$ cat src/rtl/conbus_arbiter_pkg.sv
// conbus_pack: shared definitions for the conbus arbiter slice.
//   m_number                   - default number of requesting masters
//   CONBUS_ARB_TIMEOUT_DEFAULT - default watchdog limit in cycles
//   arb_state_t                - arbiter FSM states; ABORT exists only when
//                                CONBUS_ARBITER_TIMEOUT_EN is defined
package conbus_pack;

    localparam int unsigned m_number                   = 8;
    localparam int unsigned CONBUS_ARB_TIMEOUT_DEFAULT = 255;

    typedef enum logic [1:0] {
        IDLE  = 2'd0,
        GRANT = 2'd1,
`ifdef CONBUS_ARBITER_TIMEOUT_EN
        TURN  = 2'd2,
        ABORT = 2'd3
`else
        TURN  = 2'd2
`endif
    } arb_state_t;

endpackage

$ cat src/rtl/conbus_rr_pick.sv
// conbus_rr_pick: combinational rotating-priority search.
//   eligible - candidate request vector
//   last_idx - index of the previous winner; search starts at last_idx+1
//   winner   - index of the first eligible bit found (0 when none)
//   found    - high when any eligible bit is set
module conbus_rr_pick
    import conbus_pack::*;
#(
    parameter int unsigned M_NUM = m_number
) (
    input  logic [M_NUM-1:0]         eligible,
    input  logic [$clog2(M_NUM)-1:0] last_idx,
    output logic [$clog2(M_NUM)-1:0] winner,
    output logic                     found
);

    localparam int unsigned IW = $clog2(M_NUM);

    int unsigned   pos;
    logic [IW-1:0] p;

    always_comb begin
        found  = 1'b0;
        winner = '0;
        pos    = '0;
        p      = '0;
        // Offsets 1..M_NUM visit every master once, ending on last_idx itself.
        for (int unsigned i = 1; i <= M_NUM; i++) begin
            pos = (32'(last_idx) + i) % M_NUM;
            p   = IW'(pos);
            if (!found && eligible[p]) begin
                found  = 1'b1;
                winner = p;
            end
        end
    end

endmodule

$ cat src/rtl/conbus_arbiter.sv
// conbus_arbiter: round-robin bus arbiter for M_NUM masters.
//   clk       - system clock, rising edge
//   rst       - synchronous active-low reset
//   req       - per-master cycle request
//   ack       - slave termination (ack|err|rty) for the current cycle
//   grant     - registered one-hot grant, zero when idle
//   gnt_idx   - registered index of the granted master, 0 when idle
//   gnt_valid - registered, high whenever grant is non-zero
//   timeout   - one-cycle pulse on a watchdog abort
// Optional: define CONBUS_ARBITER_TIMEOUT_EN to build the watchdog, the
// per-master abort mask and the ABORT state; otherwise timeout is 0.
module conbus_arbiter
    import conbus_pack::*;
#(
    parameter int unsigned M_NUM       = m_number,
    parameter int unsigned TIMEOUT_CYC = CONBUS_ARB_TIMEOUT_DEFAULT
) (
    input  logic                     clk,
    input  logic                     rst,
    input  logic [M_NUM-1:0]         req,
    input  logic                     ack,
    output logic [M_NUM-1:0]         grant,
    output logic [$clog2(M_NUM)-1:0] gnt_idx,
    output logic                     gnt_valid,
    output logic                     timeout
);

    localparam int unsigned IW = $clog2(M_NUM);

    arb_state_t       state, state_n;
    logic [M_NUM-1:0] grant_n;
    logic [IW-1:0]    gnt_idx_n;
    logic             gnt_valid_n;
    logic [IW-1:0]    last_idx, last_n;
    logic [M_NUM-1:0] eligible;
    logic [IW-1:0]    winner;
    logic             found;

`ifdef CONBUS_ARBITER_TIMEOUT_EN
    logic [15:0]      cnt, cnt_n;
    logic [M_NUM-1:0] mask, mask_n;
    logic             timeout_n;

    assign eligible = req & ~mask;
`else
    logic unused_cfg;

    assign eligible   = req;
    assign timeout    = 1'b0;
    assign unused_cfg = ack | (TIMEOUT_CYC == 0);
`endif

    conbus_rr_pick #(
        .M_NUM (M_NUM)
    ) u_pick (
        .eligible (eligible),
        .last_idx (last_idx),
        .winner   (winner),
        .found    (found)
    );

    always_comb begin
        state_n     = state;
        grant_n     = grant;
        gnt_idx_n   = gnt_idx;
        gnt_valid_n = gnt_valid;
        last_n      = last_idx;
`ifdef CONBUS_ARBITER_TIMEOUT_EN
        cnt_n       = cnt;
        timeout_n   = 1'b0;
        // A mask bit survives only while its master keeps requesting.
        mask_n      = mask & req;
`endif
        case (state)
            IDLE: begin
                if (found) begin
                    state_n          = GRANT;
                    grant_n          = '0;
                    grant_n[winner]  = 1'b1;
                    gnt_idx_n        = winner;
                    gnt_valid_n      = 1'b1;
                    last_n           = winner;
`ifdef CONBUS_ARBITER_TIMEOUT_EN
                    cnt_n            = '0;
`endif
                end
            end
            GRANT: begin
                if (!req[gnt_idx]) begin
                    state_n     = TURN;
                    grant_n     = '0;
                    gnt_idx_n   = '0;
                    gnt_valid_n = 1'b0;
                end
`ifdef CONBUS_ARBITER_TIMEOUT_EN
                else if (cnt == 16'(TIMEOUT_CYC)) begin
                    state_n     = ABORT;
                    grant_n     = '0;
                    gnt_idx_n   = '0;
                    gnt_valid_n = 1'b0;
                    timeout_n   = 1'b1;
                end else if (ack) begin
                    cnt_n = '0;
                end else begin
                    cnt_n = cnt + 16'd1;
                end
`endif
            end
            TURN: begin
                state_n = IDLE;
            end
`ifdef CONBUS_ARBITER_TIMEOUT_EN
            ABORT: begin
                // gnt_idx is already 0 here; last_idx still names the aborted owner.
                mask_n[last_idx] = 1'b1;
                state_n          = IDLE;
            end
`endif
            default: begin
                state_n = IDLE;
            end
        endcase
    end

    always_ff @(posedge clk) begin
        if (!rst) begin
            state     <= IDLE;
            grant     <= '0;
            gnt_idx   <= '0;
            gnt_valid <= 1'b0;
            last_idx  <= IW'(M_NUM - 1);
`ifdef CONBUS_ARBITER_TIMEOUT_EN
            timeout   <= 1'b0;
            cnt       <= '0;
            mask      <= '0;
`endif
        end else begin
            state     <= state_n;
            grant     <= grant_n;
            gnt_idx   <= gnt_idx_n;
            gnt_valid <= gnt_valid_n;
            last_idx  <= last_n;
`ifdef CONBUS_ARBITER_TIMEOUT_EN
            timeout   <= timeout_n;
            cnt       <= cnt_n;
            mask      <= mask_n;
`endif
        end
    end

endmodule

$ cat config.mk
export PLATFORM = ihp-sg13g2
export DESIGN_NAME = conbus_arbiter
export DESIGN_NICKNAME = d
export VERILOG_FILES = /design/src/rtl/conbus_arbiter_pkg.sv /design/src/rtl/conbus_rr_pick.sv /design/src/rtl/conbus_arbiter.sv
export SDC_FILE = /design/constraint.sdc
export NUM_CORES = 1
export LEC_CHECK = 0
export BUFFER_PORTS_ARGS = -buffer_cell sg13g2_buf_2
export CORE_MARGIN = 20
export CORE_UTILIZATION = 50
export DETAILED_ROUTE_END_ITERATION = 8
export GPL_TIMING_DRIVEN = 0
export PLACE_DENSITY = 0.7
export SYNTH_ARGS = -nofsm -noshare
export SYNTH_HDL_FRONTEND = slang
export SYNTH_HIERARCHICAL = 1
export SYNTH_SLANG_ARGS = --single-unit
$ cat constraint.sdc
create_clock -name clk -period 3.5 [get_ports clk]
set_clock_uncertainty 0.05 [all_clocks]
set_input_delay 0.525 -clock clk [delete_from_list [all_inputs] [get_ports clk]]
set_output_delay 0.525 -clock clk [all_outputs]
set_load 0.02 [all_outputs]
Word level (Yosys, flattened, before mapping)
Index checks and enable logic that the tools add are counted.
- $add $sub $neg: 8
- $lt $le $gt $ge: 11
- equality and inequality tests: 3
- muxes and demuxes: 48
- reductions and logical operators: 20
- operators with widths (operator ; count):
    < comparator 3 x 4 -> 1 bit (second input constant) ; 10
    two-way mux 3 bit ; 10
    binary-select mux 1 bit (select 3 bit) ; 9
    two-way mux 1 bit ; 20
    two-way mux 8 bit ; 2
    case mux 8 bit (2 select lines) ; 1
    adder 3 bit (second input constant) ; 4
    logical AND 1 bit ; 8
    zero test 1 bit ; 7
    adder 3 x 1 -> 3 bit (second input constant) ; 2
    adder 3 x 2 -> 3 bit (second input constant) ; 2
    case mux 3 bit (2 select lines) ; 1
    two-way mux 2 bit ; 2
    inequality test 2 bit (second input constant) ; 2
    case mux 2 bit (2 select lines) ; 1
    AND reduction 2 bit ; 2
    demux 1 bit (select 3 bit) ; 1
    >= comparator 3 x 1 -> 1 bit (second input constant) ; 1
    AND reduction 3 bit ; 1
    == test 2 x 1 -> 1 bit (second input constant) ; 1
    zero test 2 bit ; 1
    case mux 1 bit (2 select lines) ; 1
    nonzero test 2 bit ; 1
- bits in registers: 17
- input port bits: 11

Longest topological paths before layout
Gate-level depths: netlist (run 1).
- depth after elaboration: 31
- mapped depth: 14
- gate-level depth less buffers: 11

Hierarchy
The synthesis (run 1) kept the hierarchy.
- modules (own cells, without submodules) (module ; instances ; cells an instance ; area each (um2) ; sequential area each (um2)):
    conbus_rr_pick ; 1 ; 123 ; 1631.0 ; 0.0
    conbus_arbiter ; 1 ; 90 ; 1525.8 ; 832.8

Least setup slack after synthesis (run 1)
Ideal clock, no wire load.
- kind: input to register
- start: input req[2]
- end: register grant[0]
- library setup time: 0.129 ns
- arrival time: 1.874 ns
- required time: 3.321 ns
- setup slack: 1.448 ns
- stages: 10
- cells stage by stage: mux2_2 -> nor4_1 -> nor4_2 -> nor4_2 -> nor4_2 -> nand2_1 -> mux2_1 -> nor4_1 -> nand2_1 -> o21ai_1
- word-level cells in the longest chain between the ends: 30
- elaborated cells on any way between the ends: 58
- those cells by class: order compare: 2; eq/ne: 2; mux: 38; reduce/logical: 16
- RTL lines (item ; RTL line ; RTL):
    start: declaration ; conbus_arbiter.sv:20 ; input logic [M_NUM-1:0] req,
    binary-select mux 1 bit (select 3 bit) ; conbus_rr_pick.sv:31 ; if (!found && eligible[p]) begin
    two-way mux 1 bit (not written as such) ; conbus_rr_pick.sv:31 ;
    two-way mux 1 bit ; conbus_rr_pick.sv:31 ;
    zero test 1 bit ; conbus_rr_pick.sv:31 ;
    logical AND 1 bit ; conbus_rr_pick.sv:31 ;
    two-way mux 1 bit ; conbus_rr_pick.sv:31 ;
    zero test 1 bit ; conbus_rr_pick.sv:31 ;
    logical AND 1 bit ; conbus_rr_pick.sv:31 ;
    (+15 left out) ; -- ;
    two-way mux 3 bit * ; conbus_rr_pick.sv:31 ;
    named net winner[0] ; conbus_arbiter.sv:36 ; logic [IW-1:0] winner;
    < comparator 3 x 4 -> 1 bit (not written as such) / >= comparator 3 x 1 -> 1 bit (equally long branches) ; conbus_arbiter.sv:79 ; grant_n[winner] = 1'b1;
    logical AND 1 bit (not written as such) ; conbus_arbiter.sv:79 ;
    two-way mux 1 bit (not written as such) ; conbus_arbiter.sv:79 ;
    demux 1 bit (select 3 bit) * ; conbus_arbiter.sv:79 ;
    two-way mux 8 bit * ; conbus_arbiter.sv:76 ; if (found) begin
    case mux 8 bit (2 select lines) * ; conbus_arbiter.sv:74 ; case (state)
    end signal: assignment ; conbus_arbiter.sv:139 ; grant <= grant_n;
    end: declaration ; conbus_arbiter.sv:22 ; output logic [M_NUM-1:0] grant,
The timed path passes the listed nets; every way through them passes the cells marked *. The select of a mux whose other input is x is not followed.
A chain may end at the register's enable or synchronous reset.

Worst setup path after layout (run 1)
- start: register last_idx[0]
- end: register grant[0]
- word-level cells in the longest chain between the ends: 31
- elaborated cells on any way between the ends: 63
- those cells by class: add/sub: 8; order compare: 2; eq/ne: 1; mux: 36; reduce/logical: 16
- RTL lines (item ; RTL line ; RTL):
    start: declaration ; conbus_arbiter.sv:34 ; logic [IW-1:0] last_idx, last_n;
    start signal: assignment ; conbus_arbiter.sv:131 ; last_idx <= IW'(M_NUM - 1);
    start signal: assignment ; conbus_arbiter.sv:142 ; last_idx <= last_n;
    adder 3 x 1 -> 3 bit ; conbus_rr_pick.sv:29 ; pos = (32'(last_idx) + i) % M_NUM;
    binary-select mux 1 bit (select 3 bit) ; conbus_rr_pick.sv:31 ;
    two-way mux 1 bit (not written as such) ; conbus_rr_pick.sv:31 ;
    two-way mux 1 bit ; conbus_rr_pick.sv:31 ;
    zero test 1 bit ; conbus_rr_pick.sv:31 ;
    logical AND 1 bit ; conbus_rr_pick.sv:31 ;
    two-way mux 1 bit ; conbus_rr_pick.sv:31 ;
    zero test 1 bit ; conbus_rr_pick.sv:31 ;
    (+16 left out) ; -- ;
    two-way mux 3 bit * ; conbus_rr_pick.sv:31 ;
    named net winner[0] ; conbus_arbiter.sv:36 ;
    < comparator 3 x 4 -> 1 bit (not written as such) / >= comparator 3 x 1 -> 1 bit (equally long branches) ; conbus_arbiter.sv:79 ;
    logical AND 1 bit (not written as such) ; conbus_arbiter.sv:79 ;
    two-way mux 1 bit (not written as such) ; conbus_arbiter.sv:79 ;
    demux 1 bit (select 3 bit) * ; conbus_arbiter.sv:79 ;
    two-way mux 8 bit * ; conbus_arbiter.sv:76 ;
    case mux 8 bit (2 select lines) * ; conbus_arbiter.sv:74 ;
Marked as above.

==> results by group, run 1 <==
Outcome
  • Status: completed

Logic synthesis
  • Mapped Cells: roughly 210
  • Cell variety after synth: 34
  • Yosys top cell by area: dfrbpq_1
  • Largest cells by area after synthesis: dfrbpq_1, mux2_1, mux4_1
  • Sequential share of the synthesized area: 26.4%
  • Synth Area per Inst: 14.8 sq um
  • Mapped Area: between 3000 and 4000 sq um
  • Ys Warns: 4
  • Yosys top cell area share: roughly a quarter
  • FF+latch count, synth: 17
  • Commonest cells in the netlist: nand2_1, o21ai_1, dfrbpq_1
  • Top-count cell post-synth: nand2_1
  • Synth Flop Type: dfrbpq_1

Clocking
  • PostCTS Resize Cnt: 0
  • Root Buffer: buf_4
  • H-tree depth: 2
  • Cts hold-fix bufs: 0
  • Clock transition at the registers of the reported paths: roughly 40 ps
  • Setup Buffers After CTS: 0
  • Skew-Pair Late Insertion Delay: 190 ps
  • CTS Buf Count: 5
  • CTS tree: built
  • Clock Path Buffers: 2
  • CTS sink cnt: 17

Cells and area
  • Share of layout cells above drive strength 1: 15.6%
  • Final Core Density: 60.6%
  • Layout filler cell count: about 350
  • # diodes: 0
  • P&R area growth vs syn: 15.0%
  • Final Cell Area: 3630 sq um
  • Nets@finish: 279

Power and ir drop
  • Total power: 1.33 mW
  • PwrDens: 365 nW/um^2
  • Maximum VDD drop: 2.67 mV
  • Static leakage: 162 nW

Drt
  • TritonRoute pass-1 iters: 4
  • Iter 0 DRT Violations: 149
  • Via/cell ratio: 6.14
  • Via count: 1,653
  • Routed WL: between 6 and 7 mm
  • Final ANT Viol Nets: 0
  • Residual DRC: 0
  • Wire per inst: ~22 um

Die
  • Die Ht: ~120 um
  • IO Count: 24
  • DIE AREA: 14,300 sq um
  • Row count: 20
  • Core area: 5990 sq um
  • N_taps: 0
  • Starting Density: 52.7%
  • Chip width: 119 um

Worst setup path
  • Critical Setup Path Class: reg -> reg
  • CP startpoint kind: flop
  • Endpoint class of the critical path: flop
  • Critical-path cell list: buf_16, buf_1, buf_16, buf_1, nand2_1, xnor2_1, mux2_1, nor3_1, nor4_2, nand2_1, mux2_1, nor4_1, nand2_1, o21ai_1
  • CP peak stage delay: 360 ps
  • Crit-path max FO: 8
  • Worst path arrival time: around 2700 ps
  • Worst path required time: 3510 ps
  • Slowest cell on crit path: nor4_1
  • Critical Path Most Common Cell: nand2_1

Global route
  • GRT Total Usage: 6.16%
  • Global Route Metal4 Usage: 0%
  • Routing usage on Metal2: 14.4%
  • Initial antenna violation count: 0
  • Grt Metal3 use: 10.7%
  • Largest net degree at the start of global routing: 9
  • Vias in the first global route: between 1,500 and 2,000
  • GRT Max-Usage Layer: Metal2
  • Remaining Overflow, GRT: 0
  • First-pass GRT wire length: 10.2 mm

Timing
  • Final hold vios: 0
  • Final setup violation count: 0
  • Max-fanout violation count: 0
  • Slew HR: 85.6%
  • Final min period: 2730 ps
  • Tightest Pin Transition: roughly 360 ps
  • Max frequency: 0.366 GHz
  • RSZ-0062 raised after global routing: false
  • Setup TNS: 0 ps
  • Max-slew violation count: 0
  • Hold_ws: approximately 250 ps
  • Post-route clock period utilization: 78.1%

Placed design
  • Hpwl dp: 4.77 mm
  • Gpl congestion: about 0.48
  • Input/output buffers: 20
  • DP Area: 3540 sq um

Run
  • Total of max-cap violations: 0

Hold path
  • Hold Crit Class: reg -> reg
[per-stage QoR]
stage               std cells  setup WS [ps]
floorplan                 229           1450
detailed placement        261            795
finish                    269            766
CTS                       269            776
global placement          249            981
global route              269            517
[layer usage]
layer | wire, um | vias to the layer above | part of all wire (%)
Metal5 | 0 | - | 0
Metal1 | - | 884 | -
Metal3 | 2910 | 16 | 48
Metal4 | 80 | 0 | 1.3
Metal2 | 3020 | 753 | 50
[where the power goes]
part | switching (mW) | internal, mW
sequential | 0.0300 | 0.348
clock | 0.0494 | 0.0550
combinational | 0.453 | 0.391
total | 0.533 | 0.794
[final timing paths]
| check | from | to | slack, ps | cells after the start |
|---|---|---|---|---|
| max | last_idx[0]$_SDFFE_PN1P_ | grant[0]$_SDFFE_PN0P_ | 770 | 14 |
| min | grant[2]$_SDFFE_PN0P_ | grant[2]$_SDFFE_PN0P_ | 250 | 2 |
| max reg2reg | last_idx[0]$_SDFFE_PN1P_ | grant[0]$_SDFFE_PN0P_ | 770 | 14 |
| min reg2reg | grant[2]$_SDFFE_PN0P_ | grant[2]$_SDFFE_PN0P_ | 250 | 2 |
[layout make-up]
type	instances	area [sq um]	share of cell area [%]
buffer	12	220	6.05
clock inverter	3	16.3	0.450
inverter	13	72.6	2.00
multi-input combinational	169	2020	55.6
timing repair buffer	32	269	7.40
sequential	17	833	22.9
tie	18	131	3.60
clock buffer	5	72.6	2.00
[flip-flops by register name (all words and copies together), names as in the netlist]
register / cells
gnt_valid: 1
state: 2
last_idx: 3
grant: 8
gnt_idx: 3
[cell usage in the layout, fill, tap and decap left out, types with 2 or more instances in the layout]
master,netlist,final
nand2_1,28,28
o21ai_1,24,24
buf_2,1,21
buf_1,7,19
dfrbpq_1,17,17
tiehi,1,17
inv_1,12,15
mux2_1,15,15
a21oi_1,13,13
nor2_1,8,8
mux4_1,7,7
a22oi_1,7,7
nor4_1,7,7
nand3_1,6,6
and2_1,6,6
or2_1,5,5
nand4_1,5,5
buf_4,0,5
mux2_2,5,5
nor2b_1,4,4
nand2b_1,4,4
a21o_1,4,4
nor4_2,4,4
nor3_1,4,4
and3_1,3,3
buf_16,3,3
xnor2_1,3,3
a221oi_1,2,2
nand3b_1,2,2
[critical path, delay by kind of cell, from the launching register on]
| kind | cells | cell delay, ps |
|---|---|---|
| compound gates | 1 | 50 |
| xor+xnor | 1 | 220 |
| buf+inv | 4 | 710 |
| flops | 1 | 230 |
| mux | 2 | 400 |
| simple gates | 6 | 930 |
[cells by family after synthesis]
logic type | share of synthesized area [%]
simple gates | 26.3
flops | 26.4
buf+inv | 9.25
compound gates | 16.0
mux | 20.2
other cells | 0.460
xor+xnor | 1.38
Note: power is estimated with default switching activity, not from simulation.
==> run 2: changes to the inputs <==
- ABC_AREA: default -> 1
- PLACE_DENSITY: 0.7 -> 0.71
- clock period: 3.5 -> 2.6 ns (I/O delays scaled with it)
==> run 2 against run 1 <==
Die area is 9.7% lower. Sequential power up 35%. Synthesized area shrank 14%. Via count shrank 10%. Highest routed layer unchanged.
==> results by group, run 2 <==
Timing
  • Max-fanout violation count: 0
  • Max frequency: 0.444 GHz
  • Slew HR: 92.7%
  • Final min period: 2250 ps
  • Max-slew violation count: 0
  • Tightest Pin Transition: ~180 ps
  • RSZ-0062 raised after global routing: false
  • Final hold vios: 0
  • Post-route clock period utilization: 86.7%
  • Final setup violation count: 0
  • Setup TNS: 0 ps

Drt
  • Routed WL: between 4 and 5 mm
  • Via/cell ratio: 5.21
  • Wire per inst: 17.0 um
  • Via count: around 1,500
  • Final ANT Viol Nets: 0
  • TritonRoute pass-1 iters: 4
  • Iter 0 DRT Violations: 53
  • Residual DRC: 0

Worst setup path
  • Setup crit start: last_idx[1]$_SDFFE_PN1P_
  • Worst r2r src: last_idx[1]$_SDFFE_PN1P_
  • Worst path required time: 2600 ps
  • Crit-path max FO: 8
  • R2R depth: 17
  • CP startpoint kind: flop
  • RR Endpoint: grant[7]$_SDFFE_PN0P_
  • R2r setup slk: 350 ps
  • Critical Setup Path Class: reg -> reg
  • Endpoint class of the critical path: flop
  • Worst path arrival time: 2250 ps

Clocking
  • Root Buffer: buf_4
  • PostCTS Resize Cnt: 0
  • Setup Buffers After CTS: 0
  • H-tree depth: 2
  • CTS sink cnt: 17
  • Clock Path Buffers: 2
  • Clock transition at the registers of the reported paths: 40 ps
  • Cts hold-fix bufs: 0
  • Skew-Pair Late Insertion Delay: 180 ps
  • CTS Buf Count: 5
  • CTS tree: built

Die
  • Chip width: 114 um
  • DIE AREA: 12,900 sq um
  • N_taps: 0
  • Starting Density: 54.4%
  • Row count: 18
  • Core area: 4960 sq um
  • Die Ht: 114 um
  • IO Count: 24

Cells and area
  • Top flop regs: grant x8, gnt_idx x3, last_idx x3
  • Nets@finish: roughly 300
  • Most common cell after layout, fill and taps aside: nand2_1
  • # diodes: 0
  • Most frequent cells in the layout: nand2_1, nand3_1, inv_1, nor2_1, buf_2
  • P&R area growth vs syn: 15.9%
  • Max FFs per register: 8
  • Biggest register: grant
  • Share of layout cells above drive strength 1: 16.5%

Hold path
  • Hold Crit Class: reg -> reg
  • Hold Path End: grant[0]$_SDFFE_PN0P_
  • Hold Path Depth: 2
  • Worst hold start: grant[0]$_SDFFE_PN0P_

Logic synthesis
  • Synth Flop Type: dfrbpq_1
  • Ys Warns: 4
  • Yosys top cell by area: dfrbpq_1
  • Commonest cells in the netlist: nand2_1, nand3_1, inv_1
  • FF+latch count, synth: 17
  • Synth Area per Inst: around 11 sq um
  • Mapped Cells: 235
  • Cell variety after synth: 28
  • Yosys top cell area share: 30.8%
  • Largest cells by area after synthesis: dfrbpq_1, nand2_1, nand3_1
  • Sequential share of the synthesized area: 30.8%
  • Top-count cell post-synth: nand2_1
  • Mapped Area: 2700 sq um

Power and ir drop
  • PwrDens: roughly 550 nW/um^2
  • Total power: 1.72 mW
  • Static leakage: between 100 and 150 nW
  • Maximum VDD drop: 5.25 mV

Run
  • Total of max-cap violations: 0

Placed design
  • Gpl congestion: between 0.4 and 0.5
  • Input/output buffers: 20
  • Hpwl dp: 4.13 mm

Global route
  • Initial antenna violation count: 0
  • First-pass GRT wire length: 8.15 mm
  • GRT Total Usage: 5.69%
  • Remaining Overflow, GRT: 0
  • Largest net degree at the start of global routing: 9
  • Vias in the first global route: 1,464

Outcome
  • Status: completed
## run 2: routing by layer
metal / vias up / GRT usage, % / wire, um
Metal1: 838 / - / -
Metal4: 0 / 0 / 105
Metal5: - / 0 / 0
Metal2: 635 / 16.0 / 2890
Metal3: 12 / 7.81 / 1860
## run 2: worst max-delay path, cell delays in order, from the launching register on
cell and delay, ps:
dfrbpq_1 230, buf_16 100, buf_1 170, nor2_2 100, nor2_2 140, nand2_1 100
nand3_1 70, nand2_2 90, nor2_2 80, nand3_1 180, nor3_2 120, nand3b_1 100
inv_1 80, a21oi_2 80, buf_1 150, nand2_2 120, nand2_1 70, a21oi_1 90
## run 2: worst max-delay path by stage
| stage | to | slack [ps] | cells past startpoint |
|---|---|---|---|
| finish | grant[7]$_SDFFE_PN0P_ | 350 | 17 |
| global route | grant[7]$_SDFFE_PN0P_ | 100 | 16 |
| CTS | grant[7]$_SDFFE_PN0P_ | 330 | 17 |
| detailed placement | grant[7]$_SDFFE_PN0P_ | 350 | 17 |
| global placement | grant[0]$_SDFFE_PN0P_ | 520 | 21 |
| floorplan | grant[1]$_SDFFE_PN0P_ | 860 | 17 |
## run 2: cells by family after synthesis
family	synth area share, %
flops	30.8
compound gates	6.58
xor+xnor	2.69
simple gates	48.5
other cells	0.537
buf+inv	10.9
## run 2: area by class of cell
class / count / area [sq um]
multi-input combinational: 178 / 1560
tie: 18 / 131
timing repair buffer: 26 / 225
clock inverter: 3 / 16.3
buffer: 5 / 105
inverter: 33 / 189
clock buffer: 5 / 72.6
fill: 306 / 1830
sequential: 17 / 833
## run 2: through the flow
| stage | std cells | cell area [sq um] | util (%) | setup WS (ps) | hold WS, ps |
|---|---|---|---|---|---|
| 6_report | 285 | 3130 | 63.1 | 346 | 238 |
| 2_1_floorplan | 251 | 2820 | - | 862 | 276 |
| 3_5_place_dp | 277 | 3040 | 61.3 | 354 | 230 |
| 5_1_grt | 285 | 3130 | 63.1 | 104 | 250 |
| 4_1_cts | 285 | 3130 | 63.1 | 330 | 241 |
| 3_3_place_gp | 271 | 3000 | 60.4 | 519 | 227 |
## run 2: where the power goes
part           switching, mW  internal (mW)
combinational          0.670          0.403
clock                 0.0580         0.0739
sequential            0.0460          0.466
total                  0.774          0.943
